## src/rtl/fetch_pkg.sv

```systemverilog
// rtl/fetch_pkg.sv - shared state type and default widths for the instruction fetch front end
package fetch_pkg;

  localparam int PC_W     = 8;
  localparam int INSTR_W  = 9;
  localparam int OFF_W    = 6;
  localparam int START_PC = 0;

  typedef enum logic [1:0] {
    IDLE   = 2'd0,
    RUN    = 2'd1,
    HALTED = 2'd2
  } fetch_state_t;

endpackage

```

## src/rtl/fetch_next_pc.sv

```systemverilog
// rtl/fetch_next_pc.sv - next fetch address: reload, increment, absolute/relative branch or hold
module fetch_next_pc
  import fetch_pkg::*;
#(
  parameter int PC_W     = fetch_pkg::PC_W,
  parameter int OFF_W    = fetch_pkg::OFF_W,
  parameter int START_PC = fetch_pkg::START_PC
) (
  input  logic              launch,
  input  logic              advance,
  input  logic              redirect,
  input  logic              br_abs,
  input  logic [PC_W-1:0]   pc,
  input  logic [PC_W-1:0]   instr_pc,
  input  logic [PC_W-1:0]   br_target,
  input  logic [OFF_W-1:0]  br_offset,
  output logic [PC_W-1:0]   next_pc
);

  localparam logic [PC_W-1:0] START_ADDR = PC_W'(START_PC);

  logic [PC_W-1:0] offset_ext;

  // START_PC is presented to the ROM during the launch cycle, so the register skips ahead to START_PC+1.
  always_comb begin
    offset_ext = PC_W'($signed(br_offset));
    next_pc    = pc;
    if (launch) begin
      next_pc = START_ADDR + 1'b1;
    end else if (advance) begin
      if (!redirect) begin
        next_pc = pc + 1'b1;
      end else if (br_abs) begin
        next_pc = br_target;
      end else begin
        next_pc = instr_pc + offset_ext;
      end
    end
  end

endmodule

```

## src/rtl/fetch_unit.sv

```systemverilog
// rtl/fetch_unit.sv - PC owner, ROM driver and start/halt run control for the decode datapath
// Optional perf counters (cycle_cnt, instr_cnt) are built when FETCH_PERF_CNT_EN is defined.
module fetch_unit
  import fetch_pkg::*;
#(
  parameter int PC_W     = fetch_pkg::PC_W,
  parameter int INSTR_W  = fetch_pkg::INSTR_W,
  parameter int START_PC = fetch_pkg::START_PC,
  parameter int OFF_W    = fetch_pkg::OFF_W
) (
  input  logic               clk,
  input  logic               rst_n,
  input  logic               start,
  input  logic               halt_req,
  input  logic               stall,
  input  logic               br_taken,
  input  logic               br_abs,
  input  logic [PC_W-1:0]    br_target,
  input  logic [OFF_W-1:0]   br_offset,
  output logic [PC_W-1:0]    imem_addr,
  input  logic [INSTR_W-1:0] imem_rdata,
  output logic [INSTR_W-1:0] instr,
  output logic               instr_valid,
  output logic [PC_W-1:0]    instr_pc,
  output logic               halt
`ifdef FETCH_PERF_CNT_EN
  ,
  output logic [15:0]        cycle_cnt,
  output logic [15:0]        instr_cnt
`endif
);

  localparam logic [PC_W-1:0] START_ADDR = PC_W'(START_PC);

  fetch_state_t       state;
  logic [PC_W-1:0]    pc;
  logic [PC_W-1:0]    next_pc;
  logic               start_prev;
  logic               held;
  logic [INSTR_W-1:0] instr_q;
  logic               launch;
  logic               advance;

  assign launch    = (state == IDLE && start) || (state == HALTED && start && !start_prev);
  assign advance   = (state == RUN) && !stall && !halt_req;
  assign imem_addr = launch ? START_ADDR : pc;

  // The ROM keeps reading the held address during a stall, so the displayed word comes from instr_q.
  assign instr = !instr_valid ? '0 : (held ? instr_q : imem_rdata);

  fetch_next_pc #(
    .PC_W     (PC_W),
    .OFF_W    (OFF_W),
    .START_PC (START_PC)
  ) u_next_pc (
    .launch    (launch),
    .advance   (advance),
    .redirect  (br_taken),
    .br_abs    (br_abs),
    .pc        (pc),
    .instr_pc  (instr_pc),
    .br_target (br_target),
    .br_offset (br_offset),
    .next_pc   (next_pc)
  );

  always_ff @(posedge clk) begin
    if (!rst_n) begin
      state       <= IDLE;
      pc          <= START_ADDR;
      instr_valid <= 1'b0;
      instr_pc    <= '0;
      halt        <= 1'b0;
      start_prev  <= 1'b0;
      held        <= 1'b0;
      instr_q     <= '0;
    end else begin
      start_prev <= start;
      held       <= (state == RUN) && stall;
      instr_q    <= instr;
      pc         <= next_pc;
      case (state)
        IDLE, HALTED: begin
          if (launch) begin
            state       <= RUN;
            halt        <= 1'b0;
            instr_valid <= 1'b1;
            instr_pc    <= START_ADDR;
          end
        end
        RUN: begin
          if (!stall) begin
            if (halt_req) begin
              state       <= HALTED;
              halt        <= 1'b1;
              instr_valid <= 1'b0;
            end else begin
              instr_valid <= !br_taken;
              instr_pc    <= pc;
            end
          end
        end
        default: state <= IDLE;
      endcase
    end
  end

`ifdef FETCH_PERF_CNT_EN
  always_ff @(posedge clk) begin
    if (!rst_n || launch) begin
      cycle_cnt <= '0;
      instr_cnt <= '0;
    end else if (state == RUN) begin
      if (cycle_cnt != 16'hFFFF) cycle_cnt <= cycle_cnt + 16'd1;
      if (instr_valid && !stall && instr_cnt != 16'hFFFF) instr_cnt <= instr_cnt + 16'd1;
    end
  end
`endif

endmodule

```

## config.mk

```make
export PLATFORM = ihp-sg13g2
export DESIGN_NAME = fetch_unit
export DESIGN_NICKNAME = d
export VERILOG_FILES = /design/src/rtl/fetch_pkg.sv /design/src/rtl/fetch_next_pc.sv /design/src/rtl/fetch_unit.sv
export SDC_FILE = /design/constraint.sdc
export NUM_CORES = 1
export LEC_CHECK = 0
export CAP_MARGIN = 30
export CORE_AREA = 18 18 121 124
export CTS_BUF_LIST = sg13g2_buf_8
export CTS_CLUSTER_DIAMETER = 150
export DETAILED_ROUTE_END_ITERATION = 12
export DIE_AREA = 0 0 139 142
export DONT_BUFFER_PORTS = 1
export GPL_ROUTABILITY_DRIVEN = 0
export PLACE_DENSITY = 0.52
export SKIP_LAST_GASP = 1
export SLEW_MARGIN = 20
export SYNTH_ARGS = -nofsm -noshare
export SYNTH_HDL_FRONTEND = slang
export SYNTH_SLANG_ARGS = --single-unit
```

## constraint.sdc

```tcl
create_clock -name clk -period 3.8 [get_ports clk]
set_input_delay 0.19 -clock clk [delete_from_list [all_inputs] [get_ports clk]]
set_output_delay 0.19 -clock clk [all_outputs]
set_load 0.01 [all_outputs]
```

# ---- After elaboration in Yosys (flattened, before gate mapping)
# Index checks and enable logic that the tools add are counted.
dict set report word_totals {
  register_bits 31
  latch_bits 0
  ramBits 0
  rom_bits 0
  input_bits 30
  out_inout_bits 27
  elab_cells 61
  n_memories 0
}
dict set report classes {
  addsub 2
  n_mul 0
  n_div 0
  order_cmp 0
  n_eq_ne 6
  shifts 0
  mux 23
  bitwise 1
  reduce_logical 20
}
# op count
set op_table {}
lappend op_table {{$mux 8} 6}
lappend op_table {{$mux 9} 2}
lappend op_table {{$pmux 8 s2} 1}
lappend op_table {{$add 8x1->8 const B} 1}
lappend op_table {{$add 8x8->8} 1}
lappend op_table {{$mux 1} 8}
lappend op_table {{$ne 2x2->1 const B} 4}
lappend op_table {{$reduce_and 4->1} 2}
lappend op_table {{$logic_and 1x1->1} 6}
lappend op_table {{$mux 2} 3}
lappend op_table {{$reduce_and 3->1} 2}
lappend op_table {{$logic_not 1->1} 4}
lappend op_table {{$pmux 1 s2} 2}
lappend op_table {{$pmux 2 s2} 1}
lappend op_table {{$reduce_bool 2->1} 2}
lappend op_table {{$reduce_or 2->1} 2}
lappend op_table {{$eq 2x1->1 const B} 1}
lappend op_table {{$eq 2x2->1 const B} 1}
lappend op_table {{$logic_not 2->1} 1}
lappend op_table {{$logic_or 1x1->1} 1}
lappend op_table {{$not 1->1} 1}

# ---- Longest topological paths before layout
# Gate-level depths: netlist of the first run.
dict set report depth {
  depth_word 6
  depth_mapped 7
  depth_no_buf 6
}

# ---- By module
# From an unflattened synthesis of the first run, not the netlist that was laid out.
dict set report hier_totals {
  hier_cells 261
  area_unflattened_um2 3987.9
}
# mod n_inst cells_each area_per_inst_um2 seq_area_each_um2
set by_module_without_submodules {}
lappend by_module_without_submodules {fetch_unit 1 134 2687.1 1518.7}
lappend by_module_without_submodules {fetch_next_pc 1 127 1300.8 0.0}

# ---- Worst setup path after synthesis of the first run
# OpenSTA, ideal clock, no wires.
dict set report synth_timing {
  path_type {register -> register}
  from {register instr_pc[0]}
  to {register pc[7]}
  setup_time_ns 0.119
  arrival_time_ns 1.150
  required_ns 3.681
  path_slack_ns 2.531
  path_stages_with_launch 7
  n_path_buf 0
  synth_period_minus_slack_ns 1.269
  cell_sequence {dfrbpq_1 a21o_1 a221oi_1 o21ai_1 mux2_1 mux2_1 a21o_1}
}
dict set report synth_between {
  elab_chain_len 3
}
# element line_no
set synth_lines {}
lappend synth_lines {{from (decl)} fetch_unit.sv:24} ;# output logic [PC_W-1:0] instr_pc,
lappend synth_lines {{from (signal assigned)} fetch_unit.sv:99} ;# instr_pc <= pc;
lappend synth_lines {{$add 8x8->8} fetch_next_pc.sv:36} ;# next_pc = instr_pc + offset_ext;
lappend synth_lines {{$mux 8} fetch_next_pc.sv:33} ;# end else if (br_abs) begin
lappend synth_lines {{$mux 8} fetch_next_pc.sv:31} ;# if (!redirect) begin
lappend synth_lines {{to (signal assigned)} fetch_unit.sv:81} ;# pc <= next_pc;
lappend synth_lines {{to (decl)} fetch_unit.sv:36} ;# logic [PC_W-1:0] pc;
# No other way between the ends.
# A chain may end at the register's enable or synchronous reset.

# ---- Final worst setup path of the first run
# Ends and elaborated chain as after synthesis.

==> flow_metrics.py, run 1 <==
metrics = {
    "pwr": {
        "p_total_mw": 0.778,
        "max-vdd-ir-drop_v": 0.00109,
        "leakagePower_nw": 417,
        "p_per_area_nw_per_um2": 196,
    },
    "finish": {
        "area.sequential_sq_um": 1520,
        "fin_nets": 309,
        "fin_area_sq_um": 3980,
        "num-fill-cells": 697,
        "antennaDiodeCount": 0,
        "final_common_cell": "and2_1",
        "layout-drive-gt1-share_pct": 3.60,
        "final_cell_mix": "35 x and2_1, 31 x dfrbpq_1, 31 x tiehi",
        "area_delta_synth_final_pct": 10.6,
        "fin_cells": 278,
        "multi_input_area_sq_um": 1910,
    },
    "clock_network": {
        "clock_latency_ns": 0.17,
        "numCtsBuffers": 9,
        "clkSlewWorstSetupHoldPaths_ns": 0.03,
        "cts_resized": 0,
        "ctsHoldBuffers": 0,
        "h-tree-depth": 3,
        "cts_sinks": 31,
        "clk_root_buffer_cell": "buf_8",
        "cts_max_path_buffers": 2,
        "tritoncts": "done",
        "cts_setup_buffers": 0,
    },
    "global_routing": {
        "grt_first_pass_wirelength_um": 11300,
        "grt_pass1_vias": 1665,
        "grt_max_degree": 18,
        "grt.overflow.total": 0,
        "track_usage_pct": 5.33,
        "antenna_found_initial": 0,
    },
    "sta": {
        "hold_viol_final": 0,
        "clock_skew_ns": 0.000879,
        "setup_viol": 0,
        "finalSetupTns_ns": 0,
        "min_period_over_period_pct": 37.6,
        "relSlewSlack_pct": 87.4,
        "setup_slack_ns": 2.37,
        "tightest_slew_ns": 0.317,
        "rsz0062_at_grt": "no",
        "period_minus_slack_ns": 1.43,
        "slew_violations": 0,
        "fmaxAchievable_ghz": 0.700,
        "drv_fanout": 0,
    },
    "worst_setup_path": {
        "slowest_delay_ns": 0.26,
        "path_cells": "a21o_1 > a221oi_1 > o21ai_1 > mux2_1 > mux2_1 > a21o_1",
        "worstPathRequired_ns": 3.85,
        "crit_path_max_fanout": 6,
        "cp_top_family": "compound AO/OA/AOI/OAI gates",
        "critical_path_class": "register to register",
        "cp_slowest_cell": "a221oi_1",
        "worstPathArrival_ns": 1.48,
        "path_buf_inv": 0,
        "critPathCaptureType": "register",
        "cp-start-kind": "register",
    },
    "status": {
        "status": "complete, no violations",
    },
    "floorplanning": {
        "die_x_um": 139,
        "core_area_sq_um": 10500,
        "die_y_um": 142,
        "rows": 27,
        "start_util_pct": 34.3,
        "boundaryPins": 57,
        "tap_cells": 0,
        "die_area_sq_um": 19700,
    },
    "drt": {
        "drtIter0Drc": 84,
        "totalWireLength_um": 7300,
        "drcViolationCount": 0,
        "vias_per_cell": 5.86,
        "drt_pass1_iterations": 4,
        "postRouteAntennaNets": 0,
        "wire_per_inst_um": 26.3,
        "vias": 1628,
    },
    "synthesis": {
        "yosysUniqueCellTypes": 27,
        "syn_area_sq_um": 3590,
        "seq_area_frac_synth_pct": 42.3,
        "yosysTopAreaCell": "dfrbpq_1",
        "synth_top_area_share_pct": 42.3,
        "synth_area_leaders": "dfrbpq_1 42%, and2_1 8.8%, mux2_1 6.1%",
        "ys_seq_elements": 31,
        "syn_inst": 245,
        "yosysWarnings": 1,
        "avgSynthCellArea_sq_um": 14.7,
    },
    "worst_hold_path": {
        "min_path_type": "primary input to register",
    },
    "placed_design": {
        "place_ws_ns": 2.38,
        "portBuffers": 0,
        "place_inst": 268,
        "post-dp-hpwl_um": 5900,
        "place_area_sq_um": 3760,
    },
    "job": {
        "maxCapViolCount": 0,
    },
}
[power breakdown]
part	internal [mW]	switching, mW
registers	0.453	0.00486
logic	0.0203	0.0317
clock network	0.174	0.0935
total	0.648	0.130
[final cells by class]
type | count | share of cell area [%]
Multi-Input combinational cell | 189 | 47.9
Sequential cell | 31 | 38.2
Tie cell | 31 | 5.66
Clock buffer | 9 | 5.34
Timing Repair Buffer | 9 | 1.64
Inverter | 8 | 1.10
Clock inverter | 1 | 0.137
[cell families after synthesis]
logic type	count (synthesis)	synth area share, %
muxes	13	6.61
AOI/OAI and AO/OA	56	15.3
DFF	31	42.3
xor gates and xnor gates	11	4.44
other	1	0.202
buffers and inverters	24	4.54
and+or+nand+nor	109	26.7
[worst paths after layout]
check	start	endpoint	slack [ns]	cells past startpoint
worst max-delay path	instr_pc[0]	pc[7]	2.37	6
worst min-delay path	rst_n	instr_q[8]	0.11	1
worst max register to register	instr_pc[0]	pc[7]	2.37	6
worst min register to register	halt	halt	0.33	2
[registers in the layout, indices dropped and copies added, names as in the netlist]
signal	flops
halt	1
pc	8
held	1
state	2
instr_valid	1
instr_q	9
start_prev	1
instr_pc	8
[synth_stat cells (all sizes together)]
cell type  count
and4           1
nor2          20
a22oi          6
nand2         18
buf           16
tiehi          1
xnor2         11
o21ai         24
nor3           6
nand3b         1
nand2b         3
and2          35
or3            2
nor2b          3
or2            1
nor4           2
mux2          13
and3           4
dfrbpq        31
nand4          2
a21o           4
a221oi         3
a21oi         19
inv            8
nand3         11
[worst reg2reg max path: stages, from the launching register on]
cell,delay [ns]
dfrbpq_1,0.24
a21o_1,0.15
a221oi_1,0.26
o21ai_1,0.22
mux2_1,0.18
mux2_1,0.16
a21o_1,0.10
[layer usage]
layer | GRT usage [%] | vias up | routed length (um) | share of wire [%]
Metal2 | 12.4 | 714 | 3650 | 50
Metal3 | 9.28 | 13 | 3600 | 49
Metal5 | 0 | - | 0 | 0
Metal4 | 0 | 0 | 52 | 0.71
Metal1 | - | 901 | - | -
[metrics by stage]
stage	utilization (%)	hold slack (ns)
after floorplan	-	0.277
after global placement	35.8	0.283
after detailed placement	35.8	0.283
after CTS	37.9	0.0999
after global routing	37.9	0.0968
final	37.9	0.108
Power figures use the tool's default switching activity.
==> inputs of run 2 (changes only) <==
ABC_AREA = 1   (was default)
CORE_AREA = 18 18 119 122   (was 18 18 121 124)
DIE_AREA = 0 0 137 140   (was 0 0 139 142)
PLACE_DENSITY = 0.54   (was 0.52)
clock period = 1.3 ns   (was 3.8 ns; I/O delays follow)
==> flow_metrics.py, run 2 <==
metrics = {
    "synthesis": {
        "synth_common_cells": "36 x inv_1, 35 x a21oi_1, 31 x dfrbpq_1",
        "synth_flop_cell": "dfrbpq_1",
        "yosysMostFrequentCell": "inv_1",
        "avgSynthCellArea_sq_um": 13.6,
        "synth_comb_area_leader": "simple AND/OR/NAND/NOR gates",
        "yosysWarnings": 1,
        "syn_area_sq_um": 3460,
        "synthSimpleGateAreaFrac_pct": 22.5,
        "synth_compound_area_share_pct": 20.6,
        "synth_mux_area_share_pct": 0,
        "yosysUniqueCellTypes": 24,
        "synth_area_leaders": "dfrbpq_1 44%, a21oi_1 9.2%, o21ai_1 6.8%",
        "syn_inst": 254,
        "yosysTopAreaCell": "dfrbpq_1",
        "ys_seq_elements": 31,
        "synth_xor_area_share_pct": 4.20,
        "synth_top_area_share_pct": 43.9,
        "seq_area_frac_synth_pct": 43.9,
    },
    "finish": {
        "final_cell_mix": "37 x inv_1, 35 x a21oi_1, 31 x tiehi",
        "area_delta_synth_final_pct": 17.5,
        "fin_util_pct": 39.7,
        "area.sequential_sq_um": 1520,
        "top_register": "instr_q",
        "final_common_cell": "inv_1",
        "fin_area_sq_um": 4060,
        "layout-drive-gt1-share_pct": 8.60,
        "top_regs": "instr_q: 9 flops, instr_pc: 8 flops, pc: 8 flops",
        "antennaDiodeCount": 0,
        "num-fill-cells": 676,
        "fin_nets": 345,
        "largest_reg_flops": 9,
        "multi_input_area_sq_um": 1640,
    },
    "worst_setup_path": {
        "worst_path_most_repeated_cell": "nand2_2",
        "cp_slowest_cell": "dfrbpq_2",
        "critical_path_class": "register to register",
        "slowest_delay_ns": 0.19,
        "cp-start-kind": "register",
        "path_cells": "nor2_1 > o21ai_1 > nand2_1 > nand2_2 > nand2_2 > nand2_2 > nand2_2 > nand2_2 > nand3_1 > nand2_1 > nand2_2 > nand2_2 > nand2_2 > nand2_2 > a21oi_2",
        "worstPathRequired_ns": 1.35,
        "critPathCaptureType": "register",
        "worstPathArrival_ns": 1.26,
        "cp_top_family": "simple AND/OR/NAND/NOR gates",
        "path_buf_inv": 0,
        "crit_path_max_fanout": 4,
    },
    "clock_network": {
        "cts_max_path_buffers": 2,
        "clock_latency_ns": 0.17,
        "clk_root_buffer_cell": "buf_8",
        "h-tree-depth": 3,
        "tritoncts": "done",
        "clkSlewWorstSetupHoldPaths_ns": 0.03,
        "numCtsBuffers": 9,
        "cts_sinks": 31,
    },
    "floorplanning": {
        "boundaryPins": 57,
        "die_area_sq_um": 19200,
        "start_util_pct": 33.8,
        "tap_cells": 0,
        "core_area_sq_um": 10200,
        "rows": 27,
        "die_x_um": 137,
        "die_y_um": 140,
    },
    "global_routing": {
        "grt_first_pass_wirelength_um": 11400,
        "grt.overflow.total": 0,
        "track_usage_pct": 5.60,
        "grt_pass1_vias": 1722,
        "antenna_found_initial": 0,
        "grt_max_degree": 13,
    },
    "drt": {
        "totalWireLength_um": 7430,
        "vias": 1755,
        "vias_per_cell": 5.59,
        "wire_per_inst_um": 23.6,
        "drtIter0Drc": 116,
        "postRouteAntennaNets": 0,
        "drcViolationCount": 0,
        "drt_pass1_iterations": 4,
    },
    "sta": {
        "relSlewSlack_pct": 91.2,
        "hold_viol_final": 0,
        "slew_violations": 0,
        "fmaxAchievable_ghz": 0.826,
        "drv_fanout": 0,
        "clock_skew_ns": 0.00168,
        "min_period_over_period_pct": 93.1,
        "setup_viol": 0,
        "tightest_slew_ns": 0.221,
        "rsz0062_at_grt": "yes",
        "period_minus_slack_ns": 1.21,
    },
    "placed_design": {
        "portBuffers": 0,
        "place_area_sq_um": 3720,
        "post-dp-hpwl_um": 5760,
    },
    "pwr": {
        "leakagePower_nw": 397,
        "max-vdd-ir-drop_v": 0.00388,
        "p_per_area_nw_per_um2": 590,
    },
    "job": {
        "maxCapViolCount": 0,
    },
    "status": {
        "status": "complete, no violations",
    },
    "worst_hold_path": {
        "min_path_type": "primary input to register",
    },
}
run 2: changes by cell type after synthesis, sizes merged, moves of 5 or more:
cell / before / now
a22oi: 6 / 1
a21oi: 19 / 36
nand2: 18 / 29
and2: 35 / 9
inv: 8 / 37
xor2: 0 / 5
buf: 16 / 10
xnor2: 11 / 5
nor2: 20 / 32
mux2: 13 / 0
run 2: cell type report:
class                   instances  area share [%]
clock inverters                 1           0.134
flip-flops and latches         31            37.4
clock buffers                   9            5.23
inverters                      37            5.00
tie cells                      31            5.54
multi-input cells             175            40.4
repair buffers                 30            6.26
run 2: repair_timing:
item                                    4_1_cts  5_1_grt
hold endpoints to repair                     13        0
resized for setup                             0        2
endpoints found under the setup margin        0        2
setup buffers                                 0        5
hold buffers                                  4        0
run 2: kinds of logic (layout without fill, tap and decap cells):
| logic type | Yosys count | in the layout |
|---|---|---|
| XOR/XNOR | 10 | 10 |
| buffers and inverters | 47 | 77 |
| AND/OR/NAND/NOR | 92 | 92 |
| other | 1 | 31 |
| flip-flops | 31 | 31 |
| AO/OA/AOI/OAI | 73 | 73 |
run 2: final timing paths:
check	startpoint	end	slack, ns	cells past startpoint
max	instr_pc[1]	pc[7]	0.09	15
max reg2reg	instr_pc[1]	pc[7]	0.09	15
min	rst_n	state[0]	0.04	2
min reg2reg	pc[4]	instr_pc[4]	0.32	2
run 2: routing by layer:
layer / wire, um / track usage (%)
Metal2: 4060 / 14.4
Metal3: 3250 / 8.67
Metal4: 113 / 0.148
Metal5: 0 / 0
run 2: metrics by stage:
step	setup slack, ns	instances	hold WS (ns)	setup TNS [ns]	power [mW]
2_1_floorplan	0.118	284	0.144	0	1.56
3_3_place_gp	0.104	293	0.149	0	1.61
3_5_place_dp	0.0761	293	0.151	0	1.61
4_1_cts	0.0676	307	0.0290	0	2.42
5_1_grt	-0.0425	314	0.0327	-0.0639	2.50
6_report	0.0892	314	0.0374	0	2.39
run 2: power by group:
| group | total [mW] | switching, mW | internal [mW] |
|---|---|---|---|
| Clock | 0.778 | 0.269 | 0.508 |
| Sequential | 1.38 | 0.0263 | 1.35 |
| Combinational | 0.239 | 0.153 | 0.0851 |
| Total | 2.39 | 0.449 | 1.94 |
